File: src/rtl/countdown_min_sec_pkg.sv
// rtl/countdown_min_sec_pkg.sv - shared timer constants, types and digit clamping helpers
package countdown_min_sec_pkg;

    localparam logic [1:0] ST_IDLE  = 2'd0;
    localparam logic [1:0] ST_RUN   = 2'd1;
    localparam logic [1:0] ST_PAUSE = 2'd2;
    localparam logic [1:0] ST_DONE  = 2'd3;

    localparam logic [3:0] TENS_MAX  = 4'd5;
    localparam logic [3:0] UNITS_MAX = 4'd9;

    typedef struct packed {
        logic [3:0] tens;
        logic [3:0] units;
    } bcd_pair_t;

    function automatic logic [3:0] clamp_tens(input logic [3:0] d);
        return (d > TENS_MAX) ? TENS_MAX : d;
    endfunction

    function automatic logic [3:0] clamp_units(input logic [3:0] d);
        return (d > UNITS_MAX) ? UNITS_MAX : d;
    endfunction

endpackage

File: src/rtl/countdown_min_sec_if.sv
// rtl/countdown_min_sec_if.sv - control, setting and display bundle of the countdown timer
interface countdown_min_sec_if;
    logic       tick;
    logic       load;
    logic       start;
    logic       pause;
    logic [3:0] set_m1;
    logic [3:0] set_m0;
    logic [3:0] set_s1;
    logic [3:0] set_s0;
    logic [3:0] out_m1;
    logic [3:0] out_m0;
    logic [3:0] out_s1;
    logic [3:0] out_s0;
    logic       borrow;
    logic       done;
    logic       alarm;
    logic       running;

    modport master (
        output tick, load, start, pause, set_m1, set_m0, set_s1, set_s0,
        input  out_m1, out_m0, out_s1, out_s0, borrow, done, alarm, running
    );

    modport slave (
        input  tick, load, start, pause, set_m1, set_m0, set_s1, set_s0,
        output out_m1, out_m0, out_s1, out_s0, borrow, done, alarm, running
    );
endinterface

File: src/rtl/countdown_min_sec_bcd_down_digit_pair.sv
// rtl/countdown_min_sec_bcd_down_digit_pair.sv - combinational BCD tens:units decrementer
module bcd_down_digit_pair
    import countdown_min_sec_pkg::*;
(
    input  logic [3:0] tens,
    input  logic [3:0] units,
    input  logic       dec,
    output logic [3:0] next_tens,
    output logic [3:0] next_units,
    output logic       zero,
    output logic       borrow_out
);

    assign zero = (tens == 4'd0) && (units == 4'd0);

    always_comb begin
        next_tens  = tens;
        next_units = units;
        borrow_out = 1'b0;
        if (dec) begin
            if (units != 4'd0) begin
                next_units = units - 4'd1;
            end else if (tens != 4'd0) begin
                next_units = UNITS_MAX;
                next_tens  = tens - 4'd1;
            end else begin
                // 00 wraps to the top of the range and asks the next pair for a borrow
                next_units = UNITS_MAX;
                next_tens  = TENS_MAX;
                borrow_out = 1'b1;
            end
        end
    end

endmodule

File: src/rtl/countdown_min_sec.sv
// rtl/countdown_min_sec.sv - BCD mm:ss countdown timer with borrow, done and timed alarm
module countdown_min_sec
    import countdown_min_sec_pkg::*;
#(
    parameter int ALARM_TICKS = 3
) (
    input  logic                      clk,
    input  logic                      rst_n,
    countdown_min_sec_if.slave        bus
);

    localparam logic [3:0] ALARM_LAST = 4'(ALARM_TICKS - 1);

    logic [1:0] state, nx_state;
    logic [3:0] alarm_cnt, nx_alarm_cnt;
    bcd_pair_t  min_q, sec_q, nx_min, nx_sec;
    logic       nx_borrow, nx_done;

    logic [3:0] sec_nt, sec_nu, min_nt, min_nu;
    logic       sec_zero, sec_bout, min_zero, min_bout;

    bcd_down_digit_pair u_sec (
        .tens       (sec_q.tens),
        .units      (sec_q.units),
        .dec        (1'b1),
        .next_tens  (sec_nt),
        .next_units (sec_nu),
        .zero       (sec_zero),
        .borrow_out (sec_bout)
    );

    bcd_down_digit_pair u_min (
        .tens       (min_q.tens),
        .units      (min_q.units),
        .dec        (sec_bout),
        .next_tens  (min_nt),
        .next_units (min_nu),
        .zero       (min_zero),
        .borrow_out (min_bout)
    );

    always_comb begin
        nx_state     = state;
        nx_alarm_cnt = alarm_cnt;
        nx_min       = min_q;
        nx_sec       = sec_q;
        nx_borrow    = 1'b0;
        nx_done      = 1'b0;
        if (bus.load) begin
            nx_min.tens  = clamp_tens(bus.set_m1);
            nx_min.units = clamp_units(bus.set_m0);
            nx_sec.tens  = clamp_tens(bus.set_s1);
            nx_sec.units = clamp_units(bus.set_s0);
            nx_state     = ST_IDLE;
            nx_alarm_cnt = 4'd0;
        end else begin
            case (state)
                ST_IDLE: begin
                    if (bus.start && !(min_zero && sec_zero))
                        nx_state = ST_RUN;
                end
                ST_RUN: begin
                    if (bus.pause) begin
                        nx_state = ST_PAUSE;
                    end else if (bus.tick && !min_bout) begin
                        // min_bout only fires from 00:00, where there is nothing left to count
                        nx_sec    = '{tens: sec_nt, units: sec_nu};
                        nx_min    = '{tens: min_nt, units: min_nu};
                        nx_borrow = sec_bout;
                        if (min_zero && sec_q.tens == 4'd0 && sec_q.units == 4'd1) begin
                            nx_done  = 1'b1;
                            nx_state = ST_DONE;
                        end
                    end
                end
                ST_PAUSE: begin
                    if (bus.start)
                        nx_state = ST_RUN;
                end
                default: begin
                    if (bus.tick) begin
                        if (alarm_cnt >= ALARM_LAST) begin
                            nx_state     = ST_IDLE;
                            nx_alarm_cnt = 4'd0;
                        end else begin
                            nx_alarm_cnt = alarm_cnt + 4'd1;
                        end
                    end
                end
            endcase
        end
    end

    always_ff @(posedge clk or negedge rst_n) begin
        if (!rst_n) begin
            state       <= ST_IDLE;
            alarm_cnt   <= 4'd0;
            min_q       <= '0;
            sec_q       <= '0;
            bus.borrow  <= 1'b0;
            bus.done    <= 1'b0;
            bus.alarm   <= 1'b0;
            bus.running <= 1'b0;
        end else begin
            state       <= nx_state;
            alarm_cnt   <= nx_alarm_cnt;
            min_q       <= nx_min;
            sec_q       <= nx_sec;
            bus.borrow  <= nx_borrow;
            bus.done    <= nx_done;
            bus.alarm   <= (nx_state == ST_DONE);
            bus.running <= (nx_state == ST_RUN);
        end
    end

    assign bus.out_m1 = min_q.tens;
    assign bus.out_m0 = min_q.units;
    assign bus.out_s1 = sec_q.tens;
    assign bus.out_s0 = sec_q.units;

endmodule

File: src/flat_wrapper.sv
// flat-port wrapper written by rule: the top's interface ports become plain ports
module countdown_min_sec_flat import countdown_min_sec_pkg::*;
#(
    parameter int ALARM_TICKS = 3
)
  (clk, rst_n, bus_tick, bus_load, bus_start, bus_pause, bus_set_m1, bus_set_m0, bus_set_s1, bus_set_s0, bus_out_m1, bus_out_m0, bus_out_s1, bus_out_s0, bus_borrow, bus_done, bus_alarm, bus_running);
  countdown_min_sec_if bus_i ();
  input  logic clk;
  input  logic rst_n;
  input wire logic [$bits(bus_i.tick)-1:0] bus_tick;
  input wire logic [$bits(bus_i.load)-1:0] bus_load;
  input wire logic [$bits(bus_i.start)-1:0] bus_start;
  input wire logic [$bits(bus_i.pause)-1:0] bus_pause;
  input wire logic [$bits(bus_i.set_m1)-1:0] bus_set_m1;
  input wire logic [$bits(bus_i.set_m0)-1:0] bus_set_m0;
  input wire logic [$bits(bus_i.set_s1)-1:0] bus_set_s1;
  input wire logic [$bits(bus_i.set_s0)-1:0] bus_set_s0;
  output wire logic [$bits(bus_i.out_m1)-1:0] bus_out_m1;
  output wire logic [$bits(bus_i.out_m0)-1:0] bus_out_m0;
  output wire logic [$bits(bus_i.out_s1)-1:0] bus_out_s1;
  output wire logic [$bits(bus_i.out_s0)-1:0] bus_out_s0;
  output wire logic [$bits(bus_i.borrow)-1:0] bus_borrow;
  output wire logic [$bits(bus_i.done)-1:0] bus_done;
  output wire logic [$bits(bus_i.alarm)-1:0] bus_alarm;
  output wire logic [$bits(bus_i.running)-1:0] bus_running;
  assign bus_i.tick = bus_tick;
  assign bus_i.load = bus_load;
  assign bus_i.start = bus_start;
  assign bus_i.pause = bus_pause;
  assign bus_i.set_m1 = bus_set_m1;
  assign bus_i.set_m0 = bus_set_m0;
  assign bus_i.set_s1 = bus_set_s1;
  assign bus_i.set_s0 = bus_set_s0;
  assign bus_out_m1 = bus_i.out_m1;
  assign bus_out_m0 = bus_i.out_m0;
  assign bus_out_s1 = bus_i.out_s1;
  assign bus_out_s0 = bus_i.out_s0;
  assign bus_borrow = bus_i.borrow;
  assign bus_done = bus_i.done;
  assign bus_alarm = bus_i.alarm;
  assign bus_running = bus_i.running;
  countdown_min_sec #(.ALARM_TICKS(ALARM_TICKS)) u_core (.clk(clk), .rst_n(rst_n), .bus(bus_i));
endmodule
File: config.mk
export PLATFORM = ihp-sg13g2
export DESIGN_NAME = countdown_min_sec_flat
export DESIGN_NICKNAME = d
export VERILOG_FILES = /design/src/rtl/countdown_min_sec_pkg.sv /design/src/rtl/countdown_min_sec_if.sv /design/src/rtl/countdown_min_sec_bcd_down_digit_pair.sv /design/src/rtl/countdown_min_sec.sv /design/src/flat_wrapper.sv
export SDC_FILE = /design/constraint.sdc
export NUM_CORES = 1
export LEC_CHECK = 0
export BUFFER_PORTS_ARGS = -buffer_cell sg13g2_buf_2
export CAP_MARGIN = 20
export CORE_MARGIN = 17
export CORE_UTILIZATION = 55
export DETAILED_ROUTE_END_ITERATION = 16
export GPL_TIMING_DRIVEN = 0
export PLACE_DENSITY = 0.84
export SLEW_MARGIN = 5
export SYNTH_ARGS = -nofsm -noshare
export SYNTH_HDL_FRONTEND = slang
export SYNTH_SLANG_ARGS = --single-unit
File: constraint.sdc
create_clock -name clk -period 3.6 [get_ports clk]
set_input_delay 0.72 -clock clk [delete_from_list [all_inputs] [get_ports clk]]
set_output_delay 0.72 -clock clk [all_outputs]
set_load 0.01 [all_outputs]
# ---- Word-level counts from Yosys, hierarchy flattened
# Index checks and enable logic that the tools add are counted.
dict set report totals {
  out_inout_bits 20
  word_cells 104
  regBits 26
}
dict set report classes {
  addsub 5
  reduce_logical 28
  muxes 47
  magnitude_cmp 5
  eq_ne 9
}
# op n
set ops {}
lappend ops {{$mux W4} 16}
lappend ops {{$mux W8} 8}
lappend ops {{$logic_not A4 Y1} 4}
lappend ops {{$mux W2} 8}
lappend ops {{$reduce_bool A4 Y1} 4}
lappend ops {{$sub A4 B1 Y4 const B} 4}
lappend ops {{$mux W1} 14}
lappend ops {{$gt A4 B3 Y1 const B} 2}
lappend ops {{$gt A4 B4 Y1 const B} 2}
lappend ops {{$reduce_and A4 Y1} 2}
lappend ops {{$reduce_bool A2 Y1} 4}
lappend ops {{$logic_and A1 B1 Y1} 7}
lappend ops {{$ne A2 B2 Y1 const B} 3}
lappend ops {{$pmux W2 S3} 1}
lappend ops {{$reduce_and A5 Y1} 1}
lappend ops {{$add A4 B1 Y4 const B} 1}
lappend ops {{$eq A2 B1 Y1 const B} 2}
lappend ops {{$eq A2 B2 Y1 const B} 2}
lappend ops {{$eq A4 B1 Y1 const B} 1}
lappend ops {{$ge A4 B2 Y1 const B} 1}
lappend ops {{$reduce_and A3 Y1} 1}
lappend ops {{$reduce_or A3 Y1} 1}
lappend ops {{$logic_not A1 Y1} 2}
lappend ops {{$logic_not A2 Y1} 1}
lappend ops {{2 further kinds} 2}

# ---- Logic depth before layout (Yosys ltp)
# Gate-level depths: netlist of the first run.
dict set report logic_depth {
  ltp_word 11
  ltp_mapped 6
  ltp_nobuf 5
}

# ---- By module
# From an unflattened synthesis of the first run, not the netlist that was laid out.
dict set report unflattened {
  hier_cells 181
  hier_area_um2 2779.1
}
# mod cells_each area_per_inst_um2 n_inst
set modules_own_cells {}
lappend modules_own_cells {countdown_min_sec 133 2223.9 1}
lappend modules_own_cells {bcd_down_digit_pair 24 277.6 2}

# ---- Worst setup path after synthesis of the first run
# No wires, ideal clock.
dict set report synth_timing {
  path_type {input to register}
  from {input bus_tick}
  to {register u_core.min_q (netlist bit u_core.bus.out_m1[0])}
  setup_ps 129
  path_slack_ps 2023
  path_stages 5
  t_arrival_ps 1448
  path_cell_list {nand2_1 nor4_2 nand3_1 a221oi_1 a21oi_1}
}
dict set report synth_via {
  elab_chain_len 3
}
# element line
set synth_rtl {}
lappend synth_rtl {{start: declaration} flat_wrapper.sv:10} ;# input wire logic [$bits(bus_i.tick)-1:0] bus_tick;
lappend synth_rtl {{$logic_and A1 B1 Y1} countdown_min_sec.sv:65} ;# end else if (bus.tick && !min_bout) begin
lappend synth_rtl {{$reduce_bool A2 Y1 (no line)} n/a}
lappend synth_rtl {{$reduce_and A5 Y1 (no line)} n/a}
lappend synth_rtl {{end signal: assignment} countdown_min_sec.sv:107} ;# min_q <= nx_min;
lappend synth_rtl {{end: declaration} countdown_min_sec.sv:16} ;# bcd_pair_t min_q, sec_q, nx_min, nx_sec;
# No other way between the ends.
# A chain may end at the register's enable or synchronous reset.

# ---- Worst setup path after layout of the first run
# Ends and elaborated chain as after synthesis.

==> run_summary.xml, run 1 <==
<?xml version="1.0" encoding="UTF-8"?>
<metrics>
  <group name="outcome">
    <metric name="outcome" unit="">complete, no violations</metric>
  </group>
  <group name="route">
    <metric name="detail_route.wl_per_cell" unit="um">23.7</metric>
    <metric name="drt_wl_total" unit="mm">5.26</metric>
    <metric name="drc_errors" unit="">0</metric>
    <metric name="dr_wl_metal3" unit="mm">2.28</metric>
    <metric name="drt.antenna.violating_nets" unit="">0</metric>
    <metric name="detailroute.wirelength.metal4" unit="um">216</metric>
    <metric name="dr.pass1.iters" unit="">4</metric>
    <metric name="vias" unit="">1431</metric>
    <metric name="detail_route.wirelength.metal2" unit="mm">2.76</metric>
    <metric name="via_per_inst" unit="">6.45</metric>
    <metric name="drt_iter0_drc" unit="">128</metric>
  </group>
  <group name="cells_and_area">
    <metric name="area_growth_syn_to_layout" unit="%">18.8</metric>
    <metric name="finish.utilization" unit="%">69.6</metric>
    <metric name="diodes" unit="">0</metric>
    <metric name="drive_above_1_share" unit="%">23.0</metric>
    <metric name="final_nets" unit="">246</metric>
    <metric name="fin_area" unit="um2">3000</metric>
  </group>
  <group name="hold_path">
    <metric name="worst_hold_path.endpoint" unit="">u_core.bus.out_s1[3]$_DFFE_PN0P_</metric>
    <metric name="hp-start" unit="">u_core.bus.out_s1[3]$_DFFE_PN0P_</metric>
    <metric name="worst_hold_path_type" unit="">register to register</metric>
    <metric name="min_path_cells" unit="">1</metric>
  </group>
  <group name="grt">
    <metric name="antenna_found_initial" unit="">0</metric>
    <metric name="global_route_wire_length_before_repair" unit="mm">8.67</metric>
    <metric name="globalRouteOverflowTotal" unit="">0</metric>
    <metric name="grt_start_max_net_pins" unit="">9</metric>
    <metric name="first_global_vias" unit="">1405</metric>
    <metric name="gr-usage-all-layers" unit="%">7.30</metric>
  </group>
  <group name="cts">
    <metric name="h-tree-depth" unit="">2</metric>
    <metric name="cts_buffers" unit="">5</metric>
    <metric name="postCtsSetupRepairBufs" unit="">0</metric>
    <metric name="postCtsResizedCells" unit="">0</metric>
    <metric name="cts_hold_buf" unit="">0</metric>
    <metric name="cts_tree" unit="">built</metric>
    <metric name="cts_num_sinks" unit="">24</metric>
    <metric name="clk_path_buf_depth" unit="">2</metric>
    <metric name="cts_root_buf" unit="">sg13g2_buf_2</metric>
    <metric name="worst_skew_pair.late_latency" unit="ns">0.20</metric>
    <metric name="clk_pin_slew_worst_paths" unit="ns">0.07</metric>
  </group>
  <group name="sta">
    <metric name="finalWorstPathRequiredPeriod" unit="ns">1.63</metric>
    <metric name="fin_crit_sh" unit="%">45.3</metric>
    <metric name="slew-limit-headroom" unit="%">87.3</metric>
    <metric name="final_max_slew_viol_count" unit="">0</metric>
    <metric name="worstMarginPinSlew" unit="ns">0.318</metric>
    <metric name="fmax" unit="MHz">613</metric>
    <metric name="hold_viol" unit="">0</metric>
    <metric name="finalClockSkew" unit="ns">0.0127</metric>
    <metric name="drv_fanout" unit="">0</metric>
    <metric name="final-setup-viol-count" unit="">0</metric>
    <metric name="setup_total_negative_slack" unit="ns">0</metric>
    <metric name="rsz_0062_raised_after_global_routing" unit="">no</metric>
  </group>
  <group name="critical_path">
    <metric name="r2r-end" unit="">u_core.bus.out_m1[0]$_DFFE_PN0P_</metric>
    <metric name="endpoint_kind" unit="">register</metric>
    <metric name="register_to_register_path_depth" unit="">5</metric>
    <metric name="arrival" unit="ns">1.71</metric>
    <metric name="max_fo_critical_path" unit="">8</metric>
    <metric name="kind_of_start_point_of_the_critical_path" unit="">input port</metric>
    <metric name="r2r_start" unit="">u_core.bus.out_s0[0]$_DFFE_PN0P_</metric>
    <metric name="slowest_delay" unit="ns">0.29</metric>
    <metric name="critical_path_top_delay_cell" unit="">sg13g2_nand3_1</metric>
    <metric name="cp.required" unit="ns">3.68</metric>
    <metric name="r2r_setup_slack" unit="ns">2.20</metric>
    <metric name="worst-setup-path-type" unit="">input port to register</metric>
    <metric name="series_of_cell_instances_along_the_critical_path" unit="">buf_2 &gt; nand2_1 &gt; nor4_2 &gt; nand3_1 &gt; a221oi_1 &gt; a21oi_1</metric>
  </group>
  <group name="yosys">
    <metric name="netlist.area_leader.share" unit="%">46.5</metric>
    <metric name="ys_ff_latch" unit="">24</metric>
    <metric name="postSynthCellCount" unit="">168</metric>
    <metric name="postSynthNetCount" unit="">190</metric>
    <metric name="post_synth.cell_area_avg" unit="um2">15.1</metric>
    <metric name="synth_sequential_area_ratio" unit="%">46.5</metric>
    <metric name="synth_top_cell_by_area" unit="">sg13g2_dfrbpq_1</metric>
    <metric name="post_synth_main_area_contributors" unit="">sg13g2_dfrbpq_1 (46%), sg13g2_nor2_1 (6.0%), sg13g2_o21ai_1 (5.0%)</metric>
    <metric name="post_synth_instance_area" unit="um2">2530</metric>
    <metric name="synthDistinctLibCells" unit="">26</metric>
    <metric name="synthesis.yosys.warnings" unit="">1</metric>
  </group>
  <group name="floorplanning">
    <metric name="coreArea" unit="um2">4320</metric>
    <metric name="floorplan.initialDensity" unit="%">58.6</metric>
    <metric name="well_tap_count" unit="">0</metric>
    <metric name="die_area" unit="um2">10400</metric>
    <metric name="die_y" unit="um">102</metric>
    <metric name="die_x" unit="um">102</metric>
    <metric name="rows" unit="">17</metric>
    <metric name="io-pin-count" unit="">42</metric>
  </group>
  <group name="job">
    <metric name="drv_cap" unit="">0</metric>
  </group>
  <group name="pwr">
    <metric name="power_leakage" unit="nW">97.0</metric>
    <metric name="worst_ir_drop_vdd" unit="V">0.00209</metric>
    <metric name="power_density" unit="nW/um2">176</metric>
  </group>
  <group name="placement">
    <metric name="io_buffer_count" unit="">41</metric>
    <metric name="place.detailed.hpwl" unit="mm">4.20</metric>
    <metric name="gpl.final_weighted_congestion" unit="">0.532</metric>
    <metric name="postPlaceCellArea" unit="um2">2960</metric>
  </group>
</metrics>
## stage by stage
stage / hold WS, ns / instances / worst slack [ns] / total power [mW]
2_1_floorplan: 0.294 / 168 / 2.02 / 0.419
3_3_place_gp: 0.306 / 209 / 1.78 / 0.449
3_5_place_dp: 0.328 / 217 / 1.76 / 0.454
4_1_cts: 0.348 / 222 / 1.97 / 0.532
5_1_grt: 0.364 / 222 / 1.85 / 0.548
6_report: 0.343 / 222 / 1.97 / 0.530
## cell usage in the layout (no fill, tap or decap), drive strengths merged, types with 6 or more instances in the layout
cell and n:
o21ai 14, a21oi 12, nor4 8, nand2 15
nor3 6, nand2b 8, a22oi 6, dfrbpq 24
nand3 7, buf 59, nor2 21, or2 6
inv 7
## kinds of logic (layout without fill, tap and decap cells)
group	count (synthesis)	count (layout)	share of synthesized area, %
AOI/OAI and AO/OA	38	38	15.3
xor gates and xnor gates	2	2	1.15
buffers and inverters	12	66	3.01
DFF	24	24	46.5
and+or+nand+nor	92	92	34.1
## report_power, final
group          internal (mW)  switching (mW)
registers              0.369          0.0127
clock network         0.0279          0.0545
logic                 0.0310          0.0347
total                  0.428           0.102
## flip-flops by register name, summed over array words and instances, names as in the netlist, 2 cells and up
signal             cells
u_core.bus.out_s1      4
u_core.bus.out_s0      4
u_core.state           2
u_core.bus.out_m1      4
u_core.bus.out_m0      4
u_core.alarm_cnt       2
## synth_stat cells, drive strengths merged
library cell / number
nand4: 2
or3: 2
nor2: 21
a221oi: 5
or2: 6
nand3b: 4
xor2: 2
nand2b: 8
and3: 2
a21oi: 12
o21ai: 14
nand3: 7
a22oi: 6
nor4: 8
buf: 5
and2: 5
a21o: 1
nor3: 6
nor2b: 4
or4: 2
dfrbpq: 24
nand2: 15
inv: 7
## metal layers
metal	global-route usage (%)	vias to the layer above	part of all wire, %
Metal4	0	0	4.1
Metal3	10.8	51	43
Metal5	0	-	0
Metal2	19.7	649	53
Metal1	-	731	-
## worst max-delay path: cells and delay by family
kind	cells	cell delay [ns]
compound gates	2	0.26
buf+inv	1	0.07
simple gates	3	0.65
## cell type report
| type | count | area, um2 |
|---|---|---|
| fillers | 212 | 1310 |
| flip-flops and latches | 24 | 1180 |
| repair buffers | 49 | 430 |
| clock buffers | 5 | 45.4 |
| multi-input cells | 132 | 1280 |
| inverters | 7 | 38.1 |
| plain buffers | 5 | 38.1 |
## worst max-delay path by stage
stage	from	endpoint	slack (ns)	depth (start not counted)
final	bus_tick	u_core.bus.out_m1[0]$_DFFE_PN0P_	1.97	6
after global routing	bus_tick	u_core.bus.out_m1[0]$_DFFE_PN0P_	1.85	6
after CTS	bus_tick	u_core.bus.out_m0[3]$_DFFE_PN0P_	1.97	6
after detailed placement	bus_tick	u_core.bus.out_m0[3]$_DFFE_PN0P_	1.76	6
after global placement	bus_tick	u_core.bus.out_m1[0]$_DFFE_PN0P_	1.78	6
after floorplan	bus_tick	u_core.bus.out_m1[0]$_DFFE_PN0P_	2.02	5
No activity file was read; power rests on OpenSTA's default activity.
==> run 2: changes to the inputs <==
Settings changed: CORE_UTILIZATION 55 to 47, PLACE_DENSITY 0.84 to 0.76.
Clock period 3.6 ns to 1.5 ns, I/O delays scaled along.
==> run_summary.xml, run 2 (synthesis results as in run 1) <==
<?xml version="1.0" encoding="UTF-8"?>
<metrics>
  <group name="cells_and_area">
    <metric name="layout.cells.most_common" unit="">sg13g2_buf_2</metric>
    <metric name="area_growth_syn_to_layout" unit="%">20.8</metric>
    <metric name="drive_above_1_share" unit="%">23.1</metric>
    <metric name="most_frequent_cells_in_the_layout" unit="">sg13g2_buf_2 (43), sg13g2_dfrbpq_1 (24), sg13g2_nor2_1 (21), sg13g2_nand2_1 (15)</metric>
    <metric name="post_layout_nonfiller_instances" unit="">225</metric>
    <metric name="diodes" unit="">0</metric>
    <metric name="final_nets" unit="">249</metric>
    <metric name="num-fill-cells" unit="">282</metric>
  </group>
  <group name="route">
    <metric name="drt_wl_total" unit="mm">5.44</metric>
    <metric name="drc_errors" unit="">0</metric>
    <metric name="vias" unit="">1390</metric>
    <metric name="drt.antenna.violating_nets" unit="">0</metric>
    <metric name="drt_iter0_drc" unit="">88</metric>
    <metric name="detail_route.wl_per_cell" unit="um">24.2</metric>
    <metric name="via_per_inst" unit="">6.18</metric>
    <metric name="dr.pass1.iters" unit="">4</metric>
  </group>
  <group name="critical_path">
    <metric name="kind_of_start_point_of_the_critical_path" unit="">register</metric>
    <metric name="endpoint_kind" unit="">register</metric>
    <metric name="max_fo_critical_path" unit="">8</metric>
    <metric name="register_to_register_path_depth" unit="">7</metric>
    <metric name="slowest_delay" unit="ns">0.26</metric>
    <metric name="cp.required" unit="ns">1.58</metric>
    <metric name="worst-setup-path-type" unit="">register to register</metric>
    <metric name="arrival" unit="ns">1.45</metric>
    <metric name="critical_path_top_delay_cell" unit="">sg13g2_nor4_2</metric>
    <metric name="crit_start" unit="">u_core.bus.out_m1[3]$_DFFE_PN0P_</metric>
    <metric name="r2r-end" unit="">u_core.bus.running$_DFF_PN0_</metric>
    <metric name="cp_common_cell" unit="">sg13g2_buf_1</metric>
    <metric name="worst_path_buf_inv" unit="">2</metric>
    <metric name="series_of_cell_instances_along_the_critical_path" unit="">nor4_2 &gt; nand4_1 &gt; buf_1 &gt; buf_1 &gt; nor4_1 &gt; a221oi_1 &gt; and2_1</metric>
    <metric name="path_delay_family" unit="">simple AND/OR/NAND/NOR gates</metric>
    <metric name="worst_setup_path_endpoint" unit="">u_core.bus.running$_DFF_PN0_</metric>
    <metric name="r2r_start" unit="">u_core.bus.out_m1[3]$_DFFE_PN0P_</metric>
    <metric name="r2r_setup_slack" unit="ns">0.13</metric>
    <metric name="path_depth" unit="">7</metric>
  </group>
  <group name="sta">
    <metric name="slew-limit-headroom" unit="%">86.6</metric>
    <metric name="worstMarginPinSlew" unit="ns">0.336</metric>
    <metric name="finalClockSkew" unit="ns">0.00630</metric>
    <metric name="final-setup-viol-count" unit="">0</metric>
    <metric name="fmax" unit="MHz">731</metric>
    <metric name="final_max_slew_viol_count" unit="">0</metric>
    <metric name="drv_fanout" unit="">0</metric>
    <metric name="holdWs" unit="ns">0.267</metric>
    <metric name="finalWorstPathRequiredPeriod" unit="ns">1.37</metric>
    <metric name="hold_viol" unit="">0</metric>
    <metric name="fin_crit_sh" unit="%">91.2</metric>
  </group>
  <group name="floorplanning">
    <metric name="coreArea" unit="um2">4960</metric>
    <metric name="rows" unit="">18</metric>
    <metric name="floorplan.initialDensity" unit="%">51.0</metric>
    <metric name="die_x" unit="um">107</metric>
    <metric name="io-pin-count" unit="">42</metric>
    <metric name="die_area" unit="um2">11500</metric>
    <metric name="well_tap_count" unit="">0</metric>
    <metric name="die_y" unit="um">107</metric>
  </group>
  <group name="pwr">
    <metric name="worst_ir_drop_vdd" unit="V">0.00490</metric>
    <metric name="power_density" unit="nW/um2">436</metric>
    <metric name="power_leakage" unit="nW">131</metric>
    <metric name="design_power_total" unit="mW">1.33</metric>
  </group>
  <group name="grt">
    <metric name="first_global_vias" unit="">1402</metric>
    <metric name="grt_start_max_net_pins" unit="">9</metric>
    <metric name="gr-usage-all-layers" unit="%">6.67</metric>
    <metric name="antenna_found_initial" unit="">0</metric>
    <metric name="global_route_wire_length_before_repair" unit="mm">8.51</metric>
    <metric name="globalRouteOverflowTotal" unit="">0</metric>
  </group>
  <group name="cts">
    <metric name="clk_pin_slew_worst_paths" unit="ns">0.05</metric>
    <metric name="h-tree-depth" unit="">2</metric>
    <metric name="cts_tree" unit="">built</metric>
    <metric name="cts_root_buf" unit="">sg13g2_buf_4</metric>
    <metric name="clk_path_buf_depth" unit="">2</metric>
    <metric name="worst_skew_pair.late_latency" unit="ns">0.19</metric>
    <metric name="cts_num_sinks" unit="">24</metric>
    <metric name="cts_buffers" unit="">5</metric>
  </group>
  <group name="placement">
    <metric name="gpl.final_weighted_congestion" unit="">0.492</metric>
    <metric name="io_buffer_count" unit="">41</metric>
    <metric name="place.detailed.hpwl" unit="mm">4.30</metric>
    <metric name="numPlacedInstances" unit="">218</metric>
  </group>
  <group name="outcome">
    <metric name="outcome" unit="">complete, no violations</metric>
  </group>
  <group name="hold_path">
    <metric name="worst_hold_path_type" unit="">input port to register</metric>
  </group>
  <group name="job">
    <metric name="drv_cap" unit="">0</metric>
  </group>
</metrics>
-- run 2: changes by cell type in the layout (fill, tap and decap cells not counted) --
cell          previous run  this run
sg13g2_buf_1            12        14
sg13g2_buf_2            47        43
sg13g2_buf_4             0         5
-- run 2: layer usage --
layer / GRT usage (%) / part of all wire (%) / routed length (um) / vias to the layer above
Metal1: - / - / - / 735
Metal2: 17.0 / 53 / 2910 / 630
Metal3: 10.5 / 44 / 2420 / 25
Metal4: 0 / 2.0 / 111 / 0
Metal5: 0 / 0 / 0 / -
-- run 2: layout make-up --
class | count | area, um2 | share of cell area [%]
Buffer | 5 | 38.1 | 1.25
Clock buffer | 5 | 72.6 | 2.38
Inverter | 7 | 38.1 | 1.25
Multi-Input combinational cell | 132 | 1280 | 41.8
Sequential cell | 24 | 1180 | 38.5
Timing Repair Buffer | 52 | 454 | 14.8
-- run 2: timing repair --
item                       CTS  global route
resized for setup            0             0
setup buffers                0             2
hold buffers                 0             0
setup endpoints to repair    0             5
-- run 2: worst min path at each step --
stage	startpoint	end	cells past startpoint
after floorplan	u_core.alarm_cnt[0]$_DFFE_PN0P_	u_core.alarm_cnt[0]$_DFFE_PN0P_	2
after global placement	u_core.alarm_cnt[0]$_DFFE_PN0P_	u_core.alarm_cnt[0]$_DFFE_PN0P_	2
after detailed placement	u_core.bus.out_s1[3]$_DFFE_PN0P_	u_core.bus.out_s1[3]$_DFFE_PN0P_	1
after CTS	bus_set_s1[0]	u_core.bus.out_s1[0]$_DFFE_PN0P_	3
after global routing	bus_set_s1[0]	u_core.bus.out_s1[0]$_DFFE_PN0P_	3
final	bus_set_s1[0]	u_core.bus.out_s1[0]$_DFFE_PN0P_	3
-- run 2: through the flow --
stage / util (%) / setup TNS (ns) / worst slack (ns) / area, um2
2_1_floorplan: - / 0 / 0.306 / 2530
6_report: 61.5 / 0 / 0.131 / 3060
3_3_place_gp: 58.4 / 0 / 0.0868 / 2900
3_5_place_dp: 59.8 / 0 / 0.0822 / 2970
4_1_cts: 61.2 / 0 / 0.0532 / 3040
5_1_grt: 61.5 / -0.00225 / -0.00215 / 3060
-- run 2: report_power, final --
part	internal [mW]	switching (mW)	total, mW
logic	0.0747	0.0848	0.160
clock network	0.123	0.130	0.253
registers	0.892	0.0297	0.921
-- run 2: tightest hold or removal path, stage by stage --
cell,delay [ns]
sg13g2_buf_2,0.06
sg13g2_inv_1,0.03
sg13g2_a22oi_1,0.04
